==> config.mk <==
export PLATFORM = ihp-sg13g2
export DESIGN_NAME = alu16_driver
export DESIGN_NICKNAME = d
export VERILOG_FILES = /design/src/rtl/alu16_pkg.sv /design/src/rtl/alu16_cmd_fifo.sv /design/src/rtl/alu16_driver.sv
export SDC_FILE = /design/constraint.sdc
export NUM_CORES = 1
export LEC_CHECK = 0
export BUFFER_PORTS_ARGS = -buffer_cell sg13g2_buf_2
export CAP_MARGIN = 20
export CORE_MARGIN = 25
export CORE_UTILIZATION = 30
export DETAILED_ROUTE_END_ITERATION = 8
export GPL_TIMING_DRIVEN = 0
export SKIP_LAST_GASP = 1
export SYNTH_ARGS = -nofsm -noshare
export SYNTH_HDL_FRONTEND = slang
export SYNTH_HIERARCHICAL = 1
export SYNTH_SLANG_ARGS = --single-unit
==> constraint.sdc <==
create_clock -name clk_i -period 4.1 [get_ports clk_i]
set_clock_uncertainty 0.15 [all_clocks]
set_input_delay 0.205 -clock clk_i [delete_from_list [all_inputs] [get_ports clk_i]]
set_output_delay 0.205 -clock clk_i [all_outputs]
set_load 0.1 [all_outputs]
==> src/rtl/alu16_pkg.sv <==
// Shared widths, FSM states and command payload for the alu16 initiator-side driver.
package alu16_pkg;

    localparam int unsigned ALU_W = 16;
    localparam int unsigned OP_W  = 3;

    typedef enum logic [1:0] {
        IDLE  = 2'd0,
        ISSUE = 2'd1,
        WAIT  = 2'd2,
        HOLD  = 2'd3
    } drv_state_e;

    typedef struct packed {
        logic [ALU_W-1:0] a;
        logic [ALU_W-1:0] b;
        logic [OP_W-1:0]  op;
    } alu_cmd_t;

endpackage

==> src/rtl/alu16_cmd_fifo.sv <==
// Command FIFO for the alu16 driver: power-of-two depth, first-word-fall-through read,
// occupancy count drives full/empty.
module alu16_cmd_fifo
    import alu16_pkg::*;
#(
    parameter int unsigned DEPTH = 4
) (
    input  logic     clk_i,
    input  logic     rst_i,
    input  logic     push_i,
    input  alu_cmd_t wdata_i,
    input  logic     pop_i,
    output alu_cmd_t rdata_o,
    output logic     full_o,
    output logic     empty_o
);

    localparam int unsigned PTR_W = (DEPTH > 1) ? $clog2(DEPTH) : 1;
    localparam int unsigned CNT_W = $clog2(DEPTH + 1);

    alu_cmd_t         mem_q [DEPTH];
    logic [PTR_W-1:0] wr_ptr_q;
    logic [PTR_W-1:0] rd_ptr_q;
    logic [CNT_W-1:0] count_q;
    logic             do_push;
    logic             do_pop;

    assign full_o  = (count_q == CNT_W'(DEPTH));
    assign empty_o = (count_q == '0);
    assign do_push = push_i && !full_o;
    assign do_pop  = pop_i && !empty_o;
    assign rdata_o = mem_q[rd_ptr_q];

    // Pointers wrap naturally because DEPTH is a power of two.
    always_ff @(posedge clk_i or posedge rst_i) begin
        if (rst_i) begin
            wr_ptr_q <= '0;
            rd_ptr_q <= '0;
            count_q  <= '0;
        end else begin
            if (do_push) begin
                wr_ptr_q <= wr_ptr_q + PTR_W'(1);
            end
            if (do_pop) begin
                rd_ptr_q <= rd_ptr_q + PTR_W'(1);
            end
            case ({do_push, do_pop})
                2'b10:   count_q <= count_q + CNT_W'(1);
                2'b01:   count_q <= count_q - CNT_W'(1);
                default: count_q <= count_q;
            endcase
        end
    end

    always_ff @(posedge clk_i) begin
        if (do_push) begin
            mem_q[wr_ptr_q] <= wdata_i;
        end
    end

endmodule

==> src/rtl/alu16_driver.sv <==
// Sequencer that owns alu16 port timing: buffers commands, issues one at a time,
// follows busy with a timeout, and returns results in order on a valid/ready port.
module alu16_driver
    import alu16_pkg::*;
#(
    parameter int unsigned DEPTH    = 4,
    parameter int unsigned MAX_WAIT = 64
) (
    input  logic             clk_i,
    input  logic             rst_i,
    input  logic             cmd_valid_i,
    output logic             cmd_ready_o,
    input  logic [ALU_W-1:0] cmd_a_i,
    input  logic [ALU_W-1:0] cmd_b_i,
    input  logic [OP_W-1:0]  cmd_op_i,
    output logic [ALU_W-1:0] alu_inputR1_o,
    output logic [ALU_W-1:0] alu_inputR2_o,
    output logic [OP_W-1:0]  alu_instruction_o,
    input  logic [ALU_W-1:0] alu_outputR_i,
    input  logic             alu_busy_i,
    output logic             res_valid_o,
    input  logic             res_ready_i,
    output logic [ALU_W-1:0] res_data_o,
    output logic [OP_W-1:0]  res_op_o,
    output logic             res_err_o,
    output logic             idle_o
);

    localparam int unsigned WCNT_W = $clog2(MAX_WAIT + 1);
    localparam logic [WCNT_W-1:0] WAIT_LAST = WCNT_W'(MAX_WAIT - 1);
    localparam logic [WCNT_W-1:0] WAIT_MAX  = WCNT_W'(MAX_WAIT);

    drv_state_e        state_q;
    logic [WCNT_W-1:0] wait_cnt_q;
    logic [ALU_W-1:0]  alu_r1_q;
    logic [ALU_W-1:0]  alu_r2_q;
    logic [OP_W-1:0]   alu_ins_q;
    logic              res_valid_q;
    logic [ALU_W-1:0]  res_data_q;
    logic [OP_W-1:0]   res_op_q;
    logic              res_err_q;

    alu_cmd_t          cmd_in;
    alu_cmd_t          head;
    logic              fifo_full;
    logic              fifo_empty;
    logic              pop_c;

    assign cmd_in = '{a: cmd_a_i, b: cmd_b_i, op: cmd_op_i};
    assign pop_c  = (state_q == IDLE) && !fifo_empty;

    alu16_cmd_fifo #(
        .DEPTH (DEPTH)
    ) u_cmd_fifo (
        .clk_i   (clk_i),
        .rst_i   (rst_i),
        .push_i  (cmd_valid_i),
        .wdata_i (cmd_in),
        .pop_i   (pop_c),
        .rdata_o (head),
        .full_o  (fifo_full),
        .empty_o (fifo_empty)
    );

    // One operation in flight; ALU ports only move on the IDLE->ISSUE step.
    always_ff @(posedge clk_i or posedge rst_i) begin
        if (rst_i) begin
            state_q     <= IDLE;
            wait_cnt_q  <= '0;
            alu_r1_q    <= '0;
            alu_r2_q    <= '0;
            alu_ins_q   <= '0;
            res_valid_q <= 1'b0;
            res_data_q  <= '0;
            res_op_q    <= '0;
            res_err_q   <= 1'b0;
        end else begin
            case (state_q)
                IDLE: begin
                    if (!fifo_empty) begin
                        alu_r1_q  <= head.a;
                        alu_r2_q  <= head.b;
                        alu_ins_q <= head.op;
                        state_q   <= ISSUE;
                    end
                end
                ISSUE: begin
                    wait_cnt_q <= '0;
                    state_q    <= WAIT;
                end
                WAIT: begin
                    wait_cnt_q <= (wait_cnt_q == WAIT_MAX) ? wait_cnt_q
                                                           : wait_cnt_q + WCNT_W'(1);
                    if (!alu_busy_i) begin
                        res_valid_q <= 1'b1;
                        res_data_q  <= alu_outputR_i;
                        res_op_q    <= alu_ins_q;
                        res_err_q   <= 1'b0;
                        state_q     <= HOLD;
                    end else if (wait_cnt_q == WAIT_LAST) begin
                        // Counter reaches MAX_WAIT on this edge: report a timeout.
                        res_valid_q <= 1'b1;
                        res_data_q  <= '0;
                        res_op_q    <= alu_ins_q;
                        res_err_q   <= 1'b1;
                        state_q     <= HOLD;
                    end
                end
                HOLD: begin
                    if (res_ready_i) begin
                        res_valid_q <= 1'b0;
                        state_q     <= IDLE;
                    end
                end
                default: state_q <= IDLE;
            endcase
        end
    end

    assign cmd_ready_o       = !fifo_full;
    assign idle_o            = fifo_empty && (state_q == IDLE);
    assign alu_inputR1_o     = alu_r1_q;
    assign alu_inputR2_o     = alu_r2_q;
    assign alu_instruction_o = alu_ins_q;
    assign res_valid_o       = res_valid_q;
    assign res_data_o        = res_data_q;
    assign res_op_o          = res_op_q;
    assign res_err_o         = res_err_q;

endmodule

==> results.yml, run 1 <==
run_status:
  outcome: "finished clean"
critical_path:
  critical_path.max_fanout: 8
  start_kind: "flip-flop"
  required_ps: 4130
  path_class: "flip-flop to flip-flop"
  critical_path_arrival_ps: 2570
  end_kind: "flip-flop"
sta:
  rsz0062_at_grt: "false"
  slew_headroom_pct: 82.6
  fin_crit_sh_pct: 61.9
  max_slew.worst_pin.slew_ps: 437
  clock.fmax_ghz: 0.394
  fin_crit_ps: 2540
  finalHoldViolCount: 0
  final.setup.tns_ps: 0
  setup_viol: 0
  drv_fanout: 0
  slew_violations: 0
  fin_ws_ps: 1560
drt:
  drc: 0
  wl_metal2_um: 17300
  drt-initial-drc-count: 149
  wl_per_cell_um: 33.1
  top_layer: "Metal4"
  ant_nets: 0
  vias_per_cell: 5.70
  routed-wl-metal4_um: 118
  wl_metal3_um: 15300
  num_vias: 5639
  firstDrtPassIters: 4
  wirelength_um: 32700
clock_tree:
  insertion_delay_ps: 300
  cts_buffers: 32
  cts-root-buf: "buf_8"
  cts_buffer_depth: 3
  cts_tree: "done"
  cts-htree-levels: 2
  clk_pin_slew_worst_paths_ps: 30
  clock_sinks: 212
  cts_setup_buffers: 0
final_layout:
  syn_to_final_growth_pct: 26.8
  layout_commonest_cell: "dfrbpq_1"
  finalNonFillerCells: 989
  utilization_pct: 38.4
  diodes: 0
  nNetsFinal: 1045
  fin_area_um2: 21900
  drive_gt1_share_pct: 20.2
  most-common-layout-cells: "dfrbpq_1 (212), mux2_1 (174), tiehi (140), buf_2 (119), buf_1 (53)"
synth:
  netlist_instances: 604
  synth-seq-cells: 212
  synth_seq_area_share_pct: 60.2
  avgSynthCellArea_um2: 28.5
  synthSimpleGateAreaFrac_pct: 4.56
  synthesis.area_um2: 17200
  yosysWarnings: 4
  ys_types: 37
  synth_mux_area_share_pct: 26.6
  synth_comb_area_leader: "multiplexers"
  synth-xor-area-share_pct: 0.337
  synth_compound_area_share_pct: 2.53
global_routing:
  grt_max_degree: 9
  grt_overflow: 0
  antenna_found_initial: 0
  grt_pass1_vias: 6364
  grt_pass1_wl_um: 48700
  grt_use_total_pct: 5.05
place:
  dpl_cell_area_um2: 19600
  routabilityCongestion: 0.535
  pre_cts_slack_ps: 1540
  io_buffers: 112
  dp_hpwl_um: 24800
  dp_cells: 903
job:
  drv_cap: 0
die:
  dieWidth_um: 290
  die_height_um: 290
  io_pins: 114
  initial_utilization_pct: 30.3
  tap_cells: 0
  dieArea_um2: 83900
  design.core.area_um2: 56900
  placementRows: 63
power:
  vdd_drop_max_v: 0.00621
  leakagePower_nw: 2380
  powerDensity_nw_per_um2: 436
min_path:
  hold_class: "input pin to flip-flop"
-- repair_timing --
| action | 4_1_cts | 5_1_grt |
|---|---|---|
| resized for setup | 0 | 0 |
| hold buffers | 52 | 0 |
| hold endpoints to repair | 158 | 0 |
-- stage by stage --
step | hold slack (ps) | total power [mW]
finish | 113 | 9.54
CTS | 88.3 | 9.65
detailed placement | 124 | 7.92
global placement | 119 | 7.79
global route | 116 | 9.95
floorplan | 137 | 7.14
-- synthesized netlist by cell type (all sizes together) --
cell,instances,area (um^2)
a221oi,1,14.5
o21ai,10,90.7
tiehi,1,7.26
nor4,1,10.9
and2,19,172
xor2,1,14.5
nand3b,3,38.1
nor2,10,83.5
inv,9,63.5
mux2,179,3260
a21o,17,216
nor3,10,98.0
nand3,14,127
nand2b,3,27.2
a21oi,12,114
mux4,35,1330
xnor2,3,43.5
dfrbpq,212,10400
nand4,2,21.8
nor2b,6,61.7
or2,1,9.07
nand2,11,90.7
and4,3,45.4
buf,41,913
-- path summary, 6_finish.rpt --
kind,end,from,slack (ps),cells after the start
setup / recovery,u_cmd_fifo/count_q[2],u_cmd_fifo/count_q[0],1560,13
hold / removal,u_cmd_fifo/wr_ptr_q[0],cmd_valid_i,110,4
setup reg to reg,u_cmd_fifo/count_q[2],u_cmd_fifo/count_q[0],1560,13
hold reg to reg,res_err_o,res_err_o,130,2
max in group asynchronous,res_data_o[0],rst_i,2670,7
min in group asynchronous,u_cmd_fifo/count_q[0],rst_i,170,2
-- per-layer routing --
layer	global-route usage [%]	vias to the layer above
Metal1	-	3043
Metal2	11.9	2562
Metal3	8.57	34
Metal4	0	0
Metal5	0	-
-- kinds of logic (layout without fill, tap and decap cells) --
group                  count (synthesis)  in the layout
multiplexers                         214            214
flip-flops                           212            212
AND/OR/NAND/NOR                       83             83
buffers and inverters                 50            296
AO/OA/AOI/OAI                         40             40
XOR/XNOR                               4              4
other                                  1            140
-- worst max-delay path, cell delays in order (launching register included) --
cell	delay [ps]
dfrbpq_1	200
buf_16	90
buf_1	130
nor3_1	290
nor2_2	110
buf_8	100
buf_1	230
buf_8	150
buf_1	210
buf_2	140
buf_1	140
nor2b_1	190
and4_2	240
nor3_1	40
-- area by class of cell --
cell class                 count  area (um^2)
timing repair buffer         212         2210
buffer                        41          913
inverter                       9         63.5
sequential                   212        10400
clock inverter                 1         10.9
multi-input combinational    341         5870
tie                          140         1020
clock buffer                  33         1390
fill                        3349        35100
-- state kept, by name, indices dropped and copies added, names as in the netlist --
register,cells
wait_cnt_q,7
res_op_o,3
alu_inputR1_o,16
res_data_o,16
alu_instruction_o,3
res_err_o,1
u_cmd_fifo/rd_ptr_q,2
u_cmd_fifo/wr_ptr_q,2
state_q,2
u_cmd_fifo/mem_q,140
alu_inputR2_o,16
res_valid_o,1
u_cmd_fifo/count_q,3
-- power breakdown --
group	total [mW]	internal [mW]	switching, mW
registers	4.55	4.21	0.341
clock network	1.68	1.08	0.598
logic	3.31	1.57	1.74
No activity file was read; power rests on OpenSTA's default activity.
==> inputs of run 2 (changes only) <==
==> constraint.sdc (replaced) <==
create_clock -name clk_i -period 2 [get_ports clk_i]
set_clock_uncertainty 0.15 [all_clocks]
set_input_delay 0.1 -clock clk_i [delete_from_list [all_inputs] [get_ports clk_i]]
set_output_delay 0.1 -clock clk_i [all_outputs]
set_load 0.1 [all_outputs]
==> results.yml, run 2 (synthesis gave the netlist of run 1 again) <==
power:
  vdd_drop_max_v: 0.0128
  powerDensity_nw_per_um2: 892
  leakagePower_nw: 2370
final_layout:
  regMostFlops: "u_cmd_fifo/mem_q"
  utilization_pct: 38.8
  largest_reg_flops: 140
  drive_gt1_share_pct: 20.8
  nNetsFinal: 1066
  fin_area_um2: 22100
  most-common-layout-cells: "dfrbpq_1 (212), mux2_1 (174), tiehi (140), buf_2 (124), buf_1 (65)"
  layout_commonest_cell: "dfrbpq_1"
  diodes: 0
  syn_to_final_growth_pct: 28.0
min_path:
  whs_endpoint: "res_op_o[1]"
  hold_class: "input pin to flip-flop"
  hold_depth: 4
  hp-start: "alu_busy_i"
sta:
  fin_crit_ps: 1900
  whs_ps: 62.5
  fin_crit_sh_pct: 95.1
  drv_fanout: 0
  clock.fmax_ghz: 0.526
  max_slew.worst_pin.slew_ps: 435
  setup_viol: 0
  rsz0062_at_grt: "true"
  final.setup.tns_ps: 0
  finalHoldViolCount: 0
  slew_headroom_pct: 82.6
  slew_violations: 0
  fin_ws_ps: 97.3
drt:
  ant_nets: 0
  firstDrtPassIters: 4
  drt-initial-drc-count: 135
  wl_metal2_um: 17500
  wirelength_um: 33000
  vias_per_cell: 5.67
  drc: 0
  wl_metal3_um: 15300
  wl_per_cell_um: 32.7
  routed-wl-metal4_um: 159
  top_layer: "Metal4"
  num_vias: 5723
critical_path:
  critical_path.top_delay_family: "buffers and inverters"
  start_kind: "flip-flop"
  reg2regPathDepth: 14
  required_ps: 2040
  cpMaxStageDelayCell: "dfrbpq_1"
  max_stage_delay_ps: 180
  path_depth: 14
  critical_path.max_fanout: 8
  path_cells: "buf_2, buf_2, or2_1, nor2_2, buf_8, buf_4, buf_8, buf_4, buf_2, buf_2, mux2_1, nor2_1, nor3_1, a21o_1"
  worstReg2RegEnd: "u_cmd_fifo/count_q[0]"
  cp_common_cell: "buf_2"
  rrSetupSlack_ps: 100
  reg2reg_from: "state_q[0]"
  end_kind: "flip-flop"
  critical_path_arrival_ps: 1940
  crit_buf_inv: 8
  path_class: "flip-flop to flip-flop"
clock_tree:
  cts_buffer_depth: 3
  clk_pin_slew_worst_paths_ps: 30
  insertion_delay_ps: 300
  clock_sinks: 212
  cts_tree: "done"
  cts-root-buf: "buf_8"
  cts-htree-levels: 2
  cts_buffers: 32
global_routing:
  antenna_found_initial: 0
  grt_max_degree: 9
  grt_overflow: 0
  grt_pass1_vias: 6374
  grt_pass1_wl_um: 48700
  grt_use_total_pct: 5.05
run_status:
  outcome: "finished clean"
place:
  dpl_cell_area_um2: 19600
  pre_cts_slack_ps: -557
  io_buffers: 112
  routabilityCongestion: 0.535
  dp_hpwl_um: 24800
die:
  tap_cells: 0
  initial_utilization_pct: 30.3
  dieWidth_um: 290
  placementRows: 63
  design.core.area_um2: 56900
  dieArea_um2: 83900
  die_height_um: 290
  io_pins: 114
job:
  drv_cap: 0
run 2: changes by cell type in the layout (fill, tap and decap cells not counted), sizes merged:
cell | before | now
buf | 234 | 254
dlygate4sd3 | 52 | 53
run 2: what timing repair did:
item                                   CTS  global route
endpoints found under the hold margin  160             0
setup endpoints to repair               28            12
resized for setup                        7             6
pin swaps                                0             2
setup buffers                            0            20
hold buffers                            53             0
run 2: how the worst max path moves through the flow:
stage                     startpoint                     to  slack [ps]
2_1_floorplan                  rst_i       alu_inputR1_o[0]         400
3_3_place_gp                   rst_i       alu_inputR2_o[8]        -470
3_5_place_dp   u_cmd_fifo/count_q[0]  u_cmd_fifo/count_q[2]        -560
4_1_cts                   state_q[0]  u_cmd_fifo/count_q[0]          10
5_1_grt                   state_q[0]  u_cmd_fifo/count_q[0]         -40
6_report                  state_q[0]  u_cmd_fifo/count_q[0]         100
run 2: worst reg2reg max path, stage by stage, from the launching register on:
cell      delay [ps]
dfrbpq_1         180
buf_2             90
buf_2            120
or2_1            150
nor2_2            70
buf_8             90
buf_4            140
buf_8            110
buf_4            140
buf_2            100
buf_2            120
mux2_1           110
nor2_1            40
nor3_1           100
a21o_1            90
run 2: report_power, final:
part	internal [mW]	total [mW]	switching [mW]
logic	3.29	6.91	3.62
clock network	2.21	3.44	1.23
registers	8.63	9.33	0.700
run 2: per-layer routing:
metal   global-route usage (%)  vias up
Metal4                       0        0
Metal5                       0        -
Metal1                       -     3087
Metal3                    8.57       35
Metal2                    11.9     2601
run 2: final cells by class:
type | count | area, um^2
Fill cell | 3336 | 34900
Sequential cell | 212 | 10400
Multi-Input combinational cell | 341 | 5880
Timing Repair Buffer | 233 | 2410
Clock buffer | 33 | 1390
Tie cell | 140 | 1020
Buffer | 41 | 913
Inverter | 9 | 63.5
Clock inverter | 1 | 10.9
run 2: through the flow:
stage / instances / power, mW
after global placement: 855 / 16.0
final: 1010 / 19.7
after floorplan: 743 / 14.6
after global routing: 1010 / 20.5
after detailed placement: 903 / 16.2
after CTS: 990 / 19.8
==> inputs of run 3 (changes only) <==
--- a/config.mk
+++ b/config.mk
@@ -8,9 +8,11 @@
 export BUFFER_PORTS_ARGS = -buffer_cell sg13g2_buf_2
 export CAP_MARGIN = 20
 export CORE_MARGIN = 25
-export CORE_UTILIZATION = 30
+export CORE_UTILIZATION = 52
 export DETAILED_ROUTE_END_ITERATION = 8
 export GPL_TIMING_DRIVEN = 0
+export PLACE_DENSITY = 0.78
+export SKIP_CTS_REPAIR_TIMING = 1
 export SKIP_LAST_GASP = 1
 export SYNTH_ARGS = -nofsm -noshare
 export SYNTH_HDL_FRONTEND = slang
==> results.yml, run 3 (synthesis gave the netlist of run 1 again) <==
sta:
  fin_crit_sh_pct: 93.4
  slew_violations: 0
  clock.fmax_ghz: 0.535
  max_slew.worst_pin.slew_ps: 443
  drv_fanout: 0
  finalHoldViolCount: 0
  fin_crit_ps: 1870
  setup_viol: 0
  fin_ws_ps: 132
  final.setup.tns_ps: 0
  rsz0062_at_grt: "false"
  slew_headroom_pct: 82.3
global_routing:
  grt_pass1_vias: 6164
  antenna_found_initial: 0
  grt_pass1_wl_um: 44600
  grt_use_total_pct: 7.11
  grt_max_degree: 9
  grt_overflow: 0
place:
  dp_cells: 902
  dpl_cell_area_um2: 19600
  io_buffers: 112
  dp_hpwl_um: 22000
  pre_cts_slack_ps: -549
  routabilityCongestion: 0.563
power:
  leakagePower_nw: 851
  p_total_mw: 19.5
  powerDensity_nw_per_um2: 891
  vdd_drop_max_v: 0.0109
drt:
  ant_nets: 0
  routed-wl-metal4_um: 27
  top_layer: "Metal4"
  wl_per_cell_um: 30.5
  wl_metal3_um: 13700
  num_vias: 5648
  wl_metal2_um: 16500
  drc: 0
  firstDrtPassIters: 4
  drt-initial-drc-count: 171
  wirelength_um: 30200
  vias_per_cell: 5.71
critical_path:
  end_kind: "flip-flop"
  critical_path_arrival_ps: 1900
  path_class: "flip-flop to flip-flop"
  start_kind: "flip-flop"
  critical_path.max_fanout: 8
  required_ps: 2030
  critical_path.top_delay_family: "buffers and inverters"
  path_cells: "buf_16, buf_2, nor3_2, nor2_2, buf_8, buf_8, buf_8, buf_4, buf_2, buf_2, nor2b_2, and4_2, nor3_1"
  crit_buf_inv: 8
  max_stage_delay_ps: 210
  path_depth: 13
  reg2regPathDepth: 13
  cpMaxStageDelayCell: "and4_2"
die:
  die_height_um: 232
  tap_cells: 0
  initial_utilization_pct: 53.5
  design.core.area_um2: 32200
  placementRows: 47
  dieWidth_um: 232
  dieArea_um2: 53900
  io_pins: 114
final_layout:
  regMostFlops: "u_cmd_fifo/mem_q"
  syn_to_final_growth_pct: 27.1
  fillers: 1321
  diodes: 0
  drive_gt1_share_pct: 21.3
  layout_commonest_cell: "dfrbpq_1"
  finalNonFillerCells: 990
  most-common-layout-cells: "dfrbpq_1 (212), mux2_1 (174), tiehi (140), buf_2 (126), dlygate4sd3_1 (52)"
  fin_area_um2: 21900
  largest_reg_flops: 140
  nNetsFinal: 1046
clock_tree:
  insertion_delay_ps: 300
  cts-root-buf: "buf_8"
  cts_buffer_depth: 3
  clk_pin_slew_worst_paths_ps: 30
  cts-htree-levels: 2
  cts_tree: "done"
  clock_sinks: 212
  cts_buffers: 32
run_status:
  outcome: "finished clean"
min_path:
  hold_class: "input pin to flip-flop"
  hold_depth: 4
job:
  drv_cap: 0
## run 3: path summary, 6_finish.rpt
check	from	to	slack [ps]
worst min-delay path	cmd_valid_i	u_cmd_fifo/wr_ptr_q[0]	6
worst max-delay path	u_cmd_fifo/count_q[0]	u_cmd_fifo/count_q[2]	130
worst min register to register	res_err_o	res_err_o	140
min in group asynchronous	rst_i	u_cmd_fifo/count_q[2]	60
max in group asynchronous	rst_i	res_err_o	780
worst max register to register	u_cmd_fifo/count_q[0]	u_cmd_fifo/count_q[2]	130
## run 3: report_power, final
part | switching, mW | internal [mW]
Combinational | 3.52 | 3.24
Clock | 1.19 | 2.21
Sequential | 0.733 | 8.63
Total | 5.44 | 14.1
## run 3: worst register-to-register path, stage by stage, from the launching register on
cell,delay (ps)
dfrbpq_1,200
buf_16,90
buf_2,110
nor3_2,170
nor2_2,80
buf_8,90
buf_8,100
buf_8,90
buf_4,110
buf_2,90
buf_2,110
nor2b_2,100
and4_2,210
nor3_1,40
## run 3: through the flow
stage	utilization, %	hold WS, ps
after CTS	65.2	-154
after global routing	68.0	7.55
after floorplan	-	79.1
final	68.0	6.28
after detailed placement	60.8	138
after global placement	59.8	121
## run 3: routing by layer
layer   GRT usage [%]  vias up
Metal1              -     3044
Metal4              0        0
Metal2           17.0     2590
Metal5              0        -
Metal3           12.0       14
## run 3: area by class of cell
| type | count | area, um^2 | area share, % |
|---|---|---|---|
| Inverter | 9 | 63.5 | 0.290 |
| Timing Repair Buffer | 213 | 2260 | 10.3 |
| Buffer | 41 | 913 | 4.16 |
| Multi-Input combinational cell | 341 | 5880 | 26.8 |
| Clock inverter | 1 | 10.9 | 0.0497 |
| Clock buffer | 33 | 1390 | 6.33 |
| Sequential cell | 212 | 10400 | 47.4 |
| Tie cell | 140 | 1020 | 4.64 |
